<file path="config.mk">
export PLATFORM = asap7
export DESIGN_NAME = rsp_receiver
export DESIGN_NICKNAME = d
export VERILOG_FILES = /design/src/rtl/sdhci_rsp_pkg.sv /design/src/rtl/crc7_serial.sv /design/src/rtl/rsp_receiver.sv
export SDC_FILE = /design/constraint.sdc
export NUM_CORES = 1
export LEC_CHECK = 0
export BUFFER_PORTS_ARGS = -buffer_cell BUFx2_ASAP7_75t_R
export CELL_PAD_IN_SITES_DETAIL_PLACEMENT = 0
export CELL_PAD_IN_SITES_GLOBAL_PLACEMENT = 2
export CORE_MARGIN = 1
export CORE_UTILIZATION = 30
export CORNER = TC
export CTS_CLUSTER_DIAMETER = 8
export DETAILED_ROUTE_END_ITERATION = 8
export GPL_TIMING_DRIVEN = 0
export PLACE_DENSITY = 0.73
export SLEW_MARGIN = 10
export SYNTH_ARGS = -nofsm -noshare
export SYNTH_HDL_FRONTEND = slang
export SYNTH_SLANG_ARGS = --single-unit
</file>
<file path="constraint.sdc">
# times in ps, capacitances in fF
create_clock -name sd_clk_i -period 555 [get_ports sd_clk_i]
set_clock_uncertainty 5 [all_clocks]
set_input_delay 27.75 -clock sd_clk_i [delete_from_list [all_inputs] [get_ports sd_clk_i]]
set_output_delay 27.75 -clock sd_clk_i [all_outputs]
set_load 2 [all_outputs]
</file>
<file path="src/rtl/sdhci_rsp_pkg.sv">
// Shared types and constants for the SD CMD-line response path.
package sdhci_rsp_pkg;

    typedef enum logic [1:0] {
        R48_CRC   = 2'd0,
        R48_NOCRC = 2'd1,
        R136      = 2'd2,
        RSP_RSVD  = 2'd3
    } rsp_type_e;

    typedef enum logic [1:0] {
        ST_IDLE       = 2'd0,
        ST_WAIT_START = 2'd1,
        ST_RECEIVE    = 2'd2,
        ST_DONE       = 2'd3
    } rsp_state_e;

    localparam int RspShortLen = 48;
    localparam int RspLongLen  = 136;

    // CRC7 coverage windows in transmission-order bit index k
    localparam int ShortCrcLo = 0;
    localparam int ShortCrcHi = 39;
    localparam int LongCrcLo  = 8;
    localparam int LongCrcHi  = 127;

    localparam int ShiftW = 127;

    // Reserved encoding behaves like a short response without CRC
    function automatic rsp_type_e norm_type(input rsp_type_e t);
        return (t == RSP_RSVD) ? R48_NOCRC : t;
    endfunction

endpackage

</file>
<file path="src/rtl/crc7_serial.sv">
// Bit-serial CRC7 (x^7 + x^3 + 1), zero seed, MSB-first message order.
// Shared between the command transmitter and the response receiver.
module crc7_serial (
    input  logic       sd_clk_i,
    input  logic       rst_i,
    input  logic       clear_i,
    input  logic       en_i,
    input  logic       dat_i,
    output logic [6:0] crc_o
);

    logic fb;

    assign fb = dat_i ^ crc_o[6];

    // Shift one message bit into the CRC register when enabled
    always_ff @(posedge sd_clk_i) begin
        if (rst_i || clear_i) begin
            crc_o <= '0;
        end else if (en_i) begin
            crc_o <= {crc_o[5:0], 1'b0} ^ (fb ? 7'h09 : 7'h00);
        end
    end

endmodule

</file>
<file path="src/rtl/rsp_receiver.sv">
// CMD-line response receiver: captures R48/R136 responses, checks CRC7,
// end bit and command index.
// Optional response timeout is built when SDHCI_RSP_TIMEOUT_EN is defined;
// otherwise WAIT_START waits until abort or reset.
//
// state      | meaning
// IDLE       | ready for a new listen request
// WAIT_START | sampling CMD for the start bit (N_CR window)
// RECEIVE    | shifting in bits k=1..L-1
// DONE       | one-cycle result strobe
module rsp_receiver
    import sdhci_rsp_pkg::*;
#(
    parameter int TimeoutCycles = 64
) (
    input  logic         sd_clk_i,
    input  logic         rst_i,
    input  logic         cmd_i,
    input  logic         start_i,
    input  logic [1:0]   rsp_type_i,
    input  logic [5:0]   cmd_index_i,
    input  logic         abort_i,
    output logic         ready_o,
    output logic         receiving_o,
    output logic         rsp_valid_o,
    output logic [119:0] rsp_o,
    output logic [5:0]   rsp_index_o,
    output logic         crc_err_o,
    output logic         end_bit_err_o,
    output logic         index_err_o,
    output logic         timeout_err_o
);

    rsp_state_e         state_q, state_d;
    rsp_type_e          type_q;
    logic [5:0]         idx_q;
    logic [7:0]         bit_cnt_q;
    logic [6:0]         hdr_q;
    logic [ShiftW-1:0]  sreg_q;
    logic [6:0]         crc_val;

    logic       is_long;
    logic [7:0] last_k;
    logic [7:0] crc_lo;
    logic [7:0] crc_hi;
    logic       accept;
    logic       start_seen;
    logic       end_seen;
    logic       shifting;
    logic       crc_en;
    logic       timeout_hit;

    assign is_long    = (type_q == R136);
    assign last_k     = is_long ? 8'(RspLongLen - 1) : 8'(RspShortLen - 1);
    assign crc_lo     = is_long ? 8'(LongCrcLo) : 8'(ShortCrcLo);
    assign crc_hi     = is_long ? 8'(LongCrcHi) : 8'(ShortCrcHi);

    assign accept     = (state_q == ST_IDLE) && start_i && !abort_i;
    assign start_seen = (state_q == ST_WAIT_START) && !cmd_i && !abort_i;
    assign end_seen   = (state_q == ST_RECEIVE) && (bit_cnt_q == last_k) && !abort_i;
    assign shifting   = (state_q == ST_RECEIVE) && (bit_cnt_q != last_k) && !abort_i;

    // Start bit (k=0) only counts toward the CRC when the window begins at 0
    assign crc_en = (start_seen && (crc_lo == 8'd0)) ||
                    (shifting && (bit_cnt_q >= crc_lo) && (bit_cnt_q <= crc_hi));

`ifdef SDHCI_RSP_TIMEOUT_EN
    localparam int ToW = $clog2(TimeoutCycles + 1);

    logic [ToW-1:0] to_cnt_q;
    logic           timeout_err_q;

    // A start bit on the final sample wins, so timeout needs cmd_i high
    assign timeout_hit = (state_q == ST_WAIT_START) && cmd_i && !abort_i &&
                         (to_cnt_q == ToW'(TimeoutCycles - 1));

    // Count idle CMD samples while waiting; saturate instead of wrapping
    always_ff @(posedge sd_clk_i) begin
        if (rst_i || accept) begin
            to_cnt_q <= '0;
        end else if ((state_q == ST_WAIT_START) && cmd_i &&
                     (to_cnt_q != ToW'(TimeoutCycles))) begin
            to_cnt_q <= to_cnt_q + 1'b1;
        end
    end

    // Timeout flag follows the most recent result
    always_ff @(posedge sd_clk_i) begin
        if (rst_i) begin
            timeout_err_q <= 1'b0;
        end else if (timeout_hit) begin
            timeout_err_q <= 1'b1;
        end else if (end_seen) begin
            timeout_err_q <= 1'b0;
        end
    end

    assign timeout_err_o = timeout_err_q;
`else
    assign timeout_hit   = 1'b0;
    assign timeout_err_o = 1'b0;
`endif

    crc7_serial u_crc (
        .sd_clk_i (sd_clk_i),
        .rst_i    (rst_i),
        .clear_i  (accept),
        .en_i     (crc_en),
        .dat_i    (cmd_i),
        .crc_o    (crc_val)
    );

    // State register
    always_ff @(posedge sd_clk_i) begin
        if (rst_i) begin
            state_q <= ST_IDLE;
        end else begin
            state_q <= state_d;
        end
    end

    // Next-state and status decode; abort overrides every transition
    always_comb begin
        state_d     = state_q;
        ready_o     = 1'b0;
        receiving_o = 1'b0;
        rsp_valid_o = 1'b0;
        case (state_q)
            ST_IDLE: begin
                ready_o = 1'b1;
                if (start_i) state_d = ST_WAIT_START;
            end
            ST_WAIT_START: begin
                if (!cmd_i) state_d = ST_RECEIVE;
                else if (timeout_hit) state_d = ST_DONE;
            end
            ST_RECEIVE: begin
                receiving_o = 1'b1;
                if (bit_cnt_q == last_k) state_d = ST_DONE;
            end
            ST_DONE: begin
                rsp_valid_o = 1'b1;
                state_d     = ST_IDLE;
            end
            default: state_d = ST_IDLE;
        endcase
        if (abort_i) state_d = ST_IDLE;
    end

    // Request latch, bit counter and capture registers
    always_ff @(posedge sd_clk_i) begin
        if (rst_i) begin
            type_q    <= R48_CRC;
            idx_q     <= '0;
            bit_cnt_q <= '0;
            hdr_q     <= '0;
            sreg_q    <= '0;
        end else if (accept) begin
            type_q    <= norm_type(rsp_type_e'(rsp_type_i));
            idx_q     <= cmd_index_i;
            bit_cnt_q <= '0;
            hdr_q     <= '0;
            sreg_q    <= '0;
        end else if (start_seen) begin
            bit_cnt_q <= 8'd1;
        end else if (shifting) begin
            bit_cnt_q <= bit_cnt_q + 8'd1;
            sreg_q    <= {sreg_q[ShiftW-2:0], cmd_i};
            // k=1..7 (transmission bit + index) kept separately since the
            // long frame pushes them out of the shift register
            if (bit_cnt_q <= 8'd7) hdr_q <= {hdr_q[5:0], cmd_i};
        end
    end

    // Result registers, loaded on the end-bit sample or on timeout
    always_ff @(posedge sd_clk_i) begin
        if (rst_i) begin
            rsp_o         <= '0;
            rsp_index_o   <= '0;
            crc_err_o     <= 1'b0;
            end_bit_err_o <= 1'b0;
            index_err_o   <= 1'b0;
        end else if (timeout_hit) begin
            rsp_o         <= '0;
            rsp_index_o   <= '0;
            crc_err_o     <= 1'b0;
            end_bit_err_o <= 1'b0;
            index_err_o   <= 1'b0;
        end else if (end_seen) begin
            rsp_o         <= is_long ? sreg_q[126:7] : {88'b0, sreg_q[38:7]};
            rsp_index_o   <= hdr_q[5:0];
            crc_err_o     <= (type_q != R48_NOCRC) && (crc_val != sreg_q[6:0]);
            end_bit_err_o <= !cmd_i;
            index_err_o   <= (type_q == R48_CRC) &&
                             ((hdr_q[5:0] != idx_q) || hdr_q[6]);
        end
    end

endmodule

</file>
==> impl_metrics.ini, run 1 <==
[clocking]
clockBufferDepth = 3
cts_sinks = 288
clk_transition_reported_paths_ps = 15
htree_levels = 1
cts_tree = built
clock_latency_ps = 104
clock_tree.root_cell = BUFx8
cts_setup_buffers = 0
cts_buffers = 31

[routing]
via_per_inst = 6.77
drt_pass1_iterations = 4
m2_length_um = 1820
routed_wl_um = 3970
wl_m4_um = 293
avgRoutedWirePerCell_um = 2.27
dr_wl_m3_um = 1760
first_iter_violations = 280
drc_errors = 0
via_count = 11800
drtAntennaViolNets = 0

[setup_path]
critical_path_class = flip-flop to flip-flop
crit_start = bit_cnt_q[3]$_SDFFE_PP0P_
crit_fanout = 10
max_stage_delay_ps = 68
r2r_slack_ps = 187
arrival_ps = 447
endpoint = sreg_q[0]$_SDFFE_PP0P_
cpMaxStageDelayCell = DFFHQNx1
worst_setup_path_start_kind = flip-flop
r2r_start = bit_cnt_q[3]$_SDFFE_PP0P_
worst_path_most_repeated_cell = BUFx2
crit_required_ps = 634
cp_cell_sequence = AND4x2 -> AO32x1 -> BUFx3 -> AO21x1 -> BUFx6f -> BUFx12f -> BUFx2 -> OA211x2 -> BUFx2
r2r_end = sreg_q[0]$_SDFFE_PP0P_
reg2reg_depth = 9
endpoint_kind = flip-flop

[min_path]
min_path_cells = 5
hold_class = input pin to flip-flop

[sta]
finalSetupViolations = 0
tns_ps = 0
slew_headroom_pct = 64.9
period_share_pct = 66.3
tightest_slew_ps = 112
rsz0062_at_grt = false
whs_ps = 6.45
fmax_mhz = 2720
hold_viol = 0
min_period_ps = 368
finalMaxSlewViolations = 0

[synthesis]
syn_nets = 1342
synth_area_sq_um = 175
yosysTopAreaCell = DFFHQNx1
synth_cells = 1329
yosys_warnings = 1
ys_seq_area_share_pct = 47.9
synth-seq-cells = 288
yosysTopAreaCellShare_pct = 47.9
postSynthAreaPerCell_sq_um = 0.132
ys_top_cells_by_area = DFFHQNx1, NAND2x1, OA211x2
ys_async_sr_fraction_pct = 0
yosysUniqueCellTypes = 30
synth_ff_type = DFFHQNx1

[die]
die_area_sq_um = 685
core_area_sq_um = 580
chipHeight_um = 26.2
ios = 146
initial_utilization_pct = 30.2
rows = 89
die_w_um = 26.2

[finish]
antenna-diode-count = 0
nNetsFinal = 1557
layout_commonest_cell = DFFHQNx1
layout_common_cells = DFFHQNx1, NAND2x1, BUFx2
multi_input_area_sq_um = 73.9
fillers = 2796
seqCellArea_sq_um = 84.0
synthToLayoutAreaGrowth_pct = 19.7
drive_gt1_share_pct = 36.1

[global_routing]
grt_max_degree = 21
grt_pass1_wl_um = 6080
grt_pass1_vias = 11100
grt_overflow_total = 0
grtUsageTotal_pct = 6.94

[placement]
place_congestion = 0.535
port_buffers = 143
hpwl_um = 2770

[power_and_ir_drop]
p_leak_nw = 215
powerDensity_mw_per_mm2 = 6970
ir_drop_mv = 2.18
total_power_mw = 1.46

[job]
cap_violations = 0

[run_status]
status = completed
area by class of cell:
type	count	area share [%]
sequential	288	40.0
timing repair buffer	182	6.32
clock inverter	20	2.26
tap	178	2.47
inverter	214	4.47
multi-input combinational	725	35.2
clock buffer	38	5.39
tie	1	0.0208
buffer	101	3.81
kinds of logic after synthesis:
| kind of cell | Yosys count | synth area share [%] |
|---|---|---|
| compound gates | 301 | 20.1 |
| buf+inv | 315 | 9.91 |
| other cells | 1 | 0.0250 |
| simple gates | 408 | 20.6 |
| flops | 288 | 47.9 |
| xor+xnor | 16 | 1.46 |
sequential cells by signal, indices dropped and copies added, names as in the netlist, 6 cells and up:
| signal | flops |
|---|---|
| hdr_q | 7 |
| idx_q | 6 |
| sreg_q | 127 |
| rsp_index_o | 6 |
| rsp_o | 120 |
| bit_cnt_q | 8 |
| u_crc.crc_o | 7 |
synth_stat cells, drive strengths merged (7+ instances only):
| cell | count |
|---|---|
| INV | 214 |
| AND2 | 12 |
| AOI21 | 89 |
| AND3 | 8 |
| AOI211 | 7 |
| AND4 | 12 |
| OR3 | 92 |
| DFFHQN | 288 |
| XNOR2 | 14 |
| NAND2 | 269 |
| BUF | 101 |
| OA211 | 187 |
layer usage:
metal	GRT usage [%]	up-vias	share of wire, %
M3	12.8	475	44
M4	2.12	106	7.4
M2	17.8	6493	46
M5	1.21	0	2.5
M7	0	-	0
M1	-	4760	-
M6	0	0	0
worst min path at each step:
| stage | slack [ps] | from | endpoint |
|---|---|---|---|
| 2_1_floorplan | 37 | abort_i | state_q[1]$_SDFFE_PP0P_ |
| 4_1_cts | 2 | cmd_index_i[3] | idx_q[3]$_SDFFE_PP0P_ |
| 3_5_place_dp | 55 | hdr_q[6]$_SDFFE_PP0P_ | hdr_q[6]$_SDFFE_PP0P_ |
| 5_1_grt | 2 | rsp_type_i[0] | type_q[0]$_SDFFE_PP0P_ |
| 3_3_place_gp | 55 | hdr_q[6]$_SDFFE_PP0P_ | hdr_q[6]$_SDFFE_PP0P_ |
| 6_report | 6 | cmd_i | state_q[0]$_SDFFE_PP0P_ |
what timing repair did:
action / CTS / global route
hold buffers: 38 / 1
hold endpoints to repair: 79 / 1
gates resized for setup: 0 / 0
critical path: cells and delay by family (launching register included):
family	cells	cell delay, ps
AOI/OAI and AO/OA	3	86
buffers and inverters	5	122
DFF	1	68
and+or+nand+nor	1	57
where the power goes:
group | internal, mW | total, mW | switching (mW)
logic | 0.0184 | 0.0441 | 0.0256
registers | 0.623 | 0.626 | 0.00338
clock network | 0.467 | 0.793 | 0.325
metrics by stage:
stage	setup WS, ps	area (sq um)	utilization [%]	instances
6_report	187	210	36.2	1747
5_1_grt	169	210	36.2	1747
4_1_cts	187	210	36.2	1746
3_5_place_dp	190	191	32.9	1650
3_3_place_gp	193	191	32.9	1650
2_1_floorplan	242	175	-	1329
Note: power is estimated with default switching activity, not from simulation.
==> inputs of run 2 (changes only) <==
Clock period 555 ps to 370 ps, I/O delays scaled along.
==> run 2 against run 1 <==
Sequential cell count stayed put. Highest routed layer unchanged. Combinational power is 51% higher. Critical path type unchanged. Fmax is 3.9% higher. Register-to-register slack worse by 170 ps.
==> impl_metrics.ini, run 2 (synthesis gave the netlist of run 1 again) <==
[routing]
drtAntennaViolNets = 0
routed_wl_um = 3960
drc_errors = 0
via_count = 11800
drt_pass1_iterations = 4
first_iter_violations = 285
avgRoutedWirePerCell_um = 2.26
via_per_inst = 6.73

[min_path]
holdCritStartpoint = start_i
min_path_cells = 5
hold_class = input pin to flip-flop

[finish]
nNetsFinal = 1564
fin_area_sq_um = 210
layout_common_cells = DFFHQNx1, NAND2x1, BUFx2
drive_gt1_share_pct = 36.4
largest_reg_flops = 127
top_register = sreg_q
final_cell_count_no_fill = 1754
utilization_pct = 36.3
reg_top3 = sreg_q x127, rsp_o x120, bit_cnt_q x8
fillers = 2799
synthToLayoutAreaGrowth_pct = 20.1
layout_commonest_cell = DFFHQNx1
antenna-diode-count = 0

[die]
core_area_sq_um = 580
die_w_um = 26.2
ios = 146
die_area_sq_um = 685
rows = 89
initial_utilization_pct = 30.2
chipHeight_um = 26.2

[global_routing]
grtUsageTotal_pct = 6.95
grt_max_degree = 21
grt_pass1_wl_um = 6090
grt_overflow_total = 0
grt_pass1_vias = 11100

[power_and_ir_drop]
total_power_mw = 2.19
powerDensity_mw_per_mm2 = 10400
p_leak_nw = 216
ir_drop_mv = 3.27

[sta]
fmax_mhz = 2820
slew_headroom_pct = 65.4
hold_viol = 0
period_share_pct = 95.8
min_period_ps = 354
tightest_slew_ps = 111
finalMaxSlewViolations = 0
finalSetupViolations = 0
tns_ps = 0
rsz0062_at_grt = false

[setup_path]
crit_required_ps = 454
arrival_ps = 439
cp_top_family = compound AO/OA/AOI/OAI gates
cpMaxStageDelayCell = DFFHQNx1
crit_fanout = 10
endpoint_kind = flip-flop
critPathBufInv = 4
reg2reg_depth = 9
max_stage_delay_ps = 69
crit_cells = 9
crit_start = type_q[0]$_SDFFE_PP0P_
r2r_start = type_q[0]$_SDFFE_PP0P_
critical_path_class = flip-flop to flip-flop
worst_setup_path_start_kind = flip-flop
cp_cell_sequence = INVx2 -> OA211x2 -> AO32x1 -> BUFx3 -> AOI21x1 -> BUFx3 -> BUFx2 -> NAND2x1 -> OA211x2

[clocking]
cts_buffers = 31
clk_transition_reported_paths_ps = 16
htree_levels = 1
clock_latency_ps = 104
clock_tree.root_cell = BUFx8
cts_sinks = 288
clockBufferDepth = 3
cts_tree = built

[job]
cap_violations = 0

[placement]
place_congestion = 0.535
place_area_sq_um = 191
port_buffers = 143
hpwl_um = 2770
dpl.cell_count = 1650

[run_status]
status = completed
-- run 2: changes by cell type in the layout (fill, tap and decap cells not counted), sizes merged --
cell  change
BUF       +7
-- run 2: final timing paths --
path | endpoint | slack, ps
max | sreg_q[109]$_SDFFE_PP0P_ | 16
min | type_q[0]$_SDFFE_PP0P_ | 5
max reg2reg | sreg_q[109]$_SDFFE_PP0P_ | 16
min reg2reg | rsp_o[34]$_SDFFE_PP0P_ | 51
-- run 2: what timing repair did --
item	CTS	global route
hold endpoints to repair	94	0
setup buffers	0	5
hold buffers	41	0
resized for setup	0	4
setup endpoints to repair	0	144
-- run 2: power by group --
group | switching [mW] | internal (mW)
combinational | 0.0384 | 0.0281
sequential | 0.00507 | 0.934
clock | 0.488 | 0.701
total | 0.532 | 1.66
-- run 2: routing by layer --
metal / routed length (um) / share of wire (%) / track usage (%) / vias to the layer above
M1: - / - / - / 4774
M2: 1830 / 46 / 17.8 / 6464
M3: 1750 / 44 / 12.9 / 469
M4: 284 / 7.2 / 2.12 / 103
M5: 96 / 2.4 / 1.18 / 0
M6: 0 / 0 / 0 / 0
M7: 0 / 0 / 0 / -
-- run 2: final cells by class --
class                           count  area, sq um  area share [%]
Tie cell                            1       0.0437          0.0208
Multi-Input combinational cell    725         73.9            35.1
Sequential cell                   288         84.0            39.9
Tap cell                          178         5.19            2.47
Clock buffer                       38         11.3            5.38
Inverter                          214         9.37            4.45
Timing Repair Buffer              189         13.9            6.58
Buffer                            101         8.08            3.84
Clock inverter                     20         4.74            2.25
-- run 2: tightest hold or removal path, cell delays in order --
cell and delay [ps]:
BUFx2 15, BUFx2 20, BUFx2 19, AND3x1 20, OA211x2 33
-- run 2: per-stage QoR --
stage               hold WS, ps  setup slack, ps
floorplan                  27.8             57.4
global placement           49.5             8.07
detailed placement         49.6             5.49
CTS                       0.817             1.78
global route               1.84             2.00
finish                     5.02             15.6
==> inputs of run 3 (changes only) <==
Settings changed: BUFFER_PORTS_ARGS -buffer_cell BUFx2_ASAP7_75t_R to -buffer_cell BUFx4_ASAP7_75t_R.
Clock period 370 ps to 380 ps, I/O delays scaled along.
==> run 3 against run 2 <==
Via count is 0.44% higher. Critical path depth did not move. Clock power shrank 8%. Cell count down 0.40%. Sequential cell count unchanged. Global-route usage decreased by 0.091 points. Largest power group unchanged. Critical endpoint is now rsp_o[103]$_SDFFE_PP0P_. Fmax fell by 2.3%. Highest routed layer unchanged. Total power decreased by 5.4%. Register-to-register slack improved by 2 ps.
==> impl_metrics.ini, run 3 (synthesis gave the netlist of run 1 again) <==
[setup_path]
worst_setup_path_start_kind = flip-flop
crit_fanout = 10
critical_path_class = flip-flop to flip-flop
max_stage_delay_ps = 68
r2r_start = type_q[0]$_SDFFE_PP0P_
cp_cell_sequence = INVx2 -> OA211x2 -> AO32x1 -> BUFx3 -> NAND3x1 -> BUFx2 -> BUFx2 -> NAND2x1 -> AOI21x1
r2r_slack_ps = 17
cp_top_family = buffers and inverters
cpMaxStageDelayCell = DFFHQNx1
worst_path_most_repeated_cell = BUFx2
endpoint_kind = flip-flop
reg2reg_depth = 9
r2r_end = rsp_o[103]$_SDFFE_PP0P_
critPathBufInv = 4
crit_required_ps = 454
arrival_ps = 436

[die]
die_w_um = 26.2
chipHeight_um = 26.2
initial_utilization_pct = 30.2
rows = 89
die_area_sq_um = 685
ios = 146
core_area_sq_um = 580

[finish]
antenna-diode-count = 0
multi_input_area_sq_um = 73.9
synthToLayoutAreaGrowth_pct = 21.8
layout_commonest_cell = DFFHQNx1
fillers = 2774
utilization_pct = 36.8
layout_common_cells = DFFHQNx1, NAND2x1, INVx1
reg_top3 = sreg_q x127, rsp_o x120, bit_cnt_q x8
fin_area_sq_um = 214
final_cell_count_no_fill = 1747
nNetsFinal = 1559
largest_reg_flops = 127
seqCellArea_sq_um = 84.0
drive_gt1_share_pct = 36.1
top_register = sreg_q

[power_and_ir_drop]
total_power_mw = 2.08
powerDensity_mw_per_mm2 = 9720
p_leak_nw = 228
pwr-share-seq_pct = 44.1
ir_drop_mv = 3.26
swShare_pct = 23.4
p_clk_share_pct = 52.8
power_frac_comb_pct = 3.2
intPower_mw = 1.59
switchingPower_mw = 0.485

[routing]
first_iter_violations = 268
m2_length_um = 1810
routed_wl_um = 3960
drt_pass1_iterations = 4
avgRoutedWirePerCell_um = 2.27
via_count = 11900
drc_errors = 0
wl_m4_um = 279
via_per_inst = 6.79
drtAntennaViolNets = 0
dr_wl_m3_um = 1780

[sta]
hold_viol = 0
finalMaxSlewViolations = 0
slew_headroom_pct = 66.5
min_period_ps = 363
fmax_mhz = 2760
tns_ps = 0
period_share_pct = 95.5
rsz0062_at_grt = false
tightest_slew_ps = 107
finalSetupViolations = 0

[global_routing]
grt_pass1_vias = 11000
grt_max_degree = 19
grtUsageTotal_pct = 6.86
grt_pass1_wl_um = 5980
grt_overflow_total = 0

[placement]
place_congestion = 0.537
place_area_sq_um = 195
hpwl_um = 2780
dpl.cell_count = 1650
port_buffers = 143

[clocking]
clk_transition_reported_paths_ps = 15
clock_tree.root_cell = BUFx8
cts_sinks = 288
cts_tree = built
clock_latency_ps = 102
clockBufferDepth = 3
htree_levels = 1
cts_buffers = 30

[min_path]
min_path_cells = 5
hold_class = input pin to flip-flop
hold-path-endpoint = type_q[0]$_SDFFE_PP0P_
holdCritStartpoint = abort_i

[job]
cap_violations = 0

[run_status]
status = completed
-- run 3: cell types whose count changed in the layout (fill, tap and decap cells not counted), sizes merged --
cell,previous run,this run
CKINVDC,10,11
INV,224,222
BUF,328,322
-- run 3: stage by stage --
step | hold slack, ps | worst slack [ps]
finish | 5.39 | 17.3
floorplan | 28.3 | 67.4
global route | 0.437 | 0.808
CTS | 0.226 | 12.5
global placement | 55.1 | 18.2
detailed placement | 55.0 | 19.2
-- run 3: worst max-delay path by stage --
stage,cells past startpoint,to,from,slack [ps]
after global routing,9,rsp_o[102]$_SDFFE_PP0P_,type_q[0]$_SDFFE_PP0P_,0.8
after detailed placement,8,sreg_q[101]$_SDFFE_PP0P_,type_q[0]$_SDFFE_PP0P_,19
final,9,rsp_o[103]$_SDFFE_PP0P_,type_q[0]$_SDFFE_PP0P_,17
after CTS,9,rsp_o[103]$_SDFFE_PP0P_,type_q[0]$_SDFFE_PP0P_,12
after floorplan,8,bit_cnt_q[0]$_SDFFE_PP0P_,bit_cnt_q[4]$_SDFFE_PP0P_,67
after global placement,8,sreg_q[99]$_SDFFE_PP0P_,type_q[0]$_SDFFE_PP0P_,18
-- run 3: repair_timing --
action,CTS,global route
hold buffers,38,1
gates resized for setup,0,0
setup buffers,0,3
endpoints found under the hold margin,93,1
setup endpoints to repair,0,1
-- run 3: power by group through the flow --
stage | Clock [mW] | Combinational (mW) | Sequential [mW]
2_1_floorplan | 0 | 0.0463 | 0.942
3_3_place_gp | 0 | 0.0595 | 0.942
3_5_place_dp | 0 | 0.0596 | 0.942
4_1_cts | 1.11 | 0.0661 | 0.916
5_1_grt | 1.14 | 0.0694 | 0.914
6_report | 1.10 | 0.0656 | 0.915
-- run 3: layout make-up --
type / count / area share [%]
Timing Repair Buffer: 185 / 8.29
Buffer: 101 / 3.75
Multi-Input combinational cell: 725 / 34.6
Inverter: 214 / 4.39
Sequential cell: 288 / 39.3
Clock inverter: 19 / 2.07
Clock buffer: 36 / 5.14
Tap cell: 178 / 2.43
Tie cell: 1 / 0.0205
-- run 3: tightest hold or removal path, stage by stage --
cell     delay [ps]
BUFx2            14
BUFx4            25
INVx1            11
AND3x1           22
OA211x2          33
-- run 3: layer usage --
metal  vias up  global-route usage (%)  share of wire, %
M1        4762                       -                 -
M2        6510                    17.4                46
M3         487                    12.9                45
M4         103                    2.01               7.1
M5           0                    1.14               2.4
M6           0                       0                 0
M7           -                       0                 0
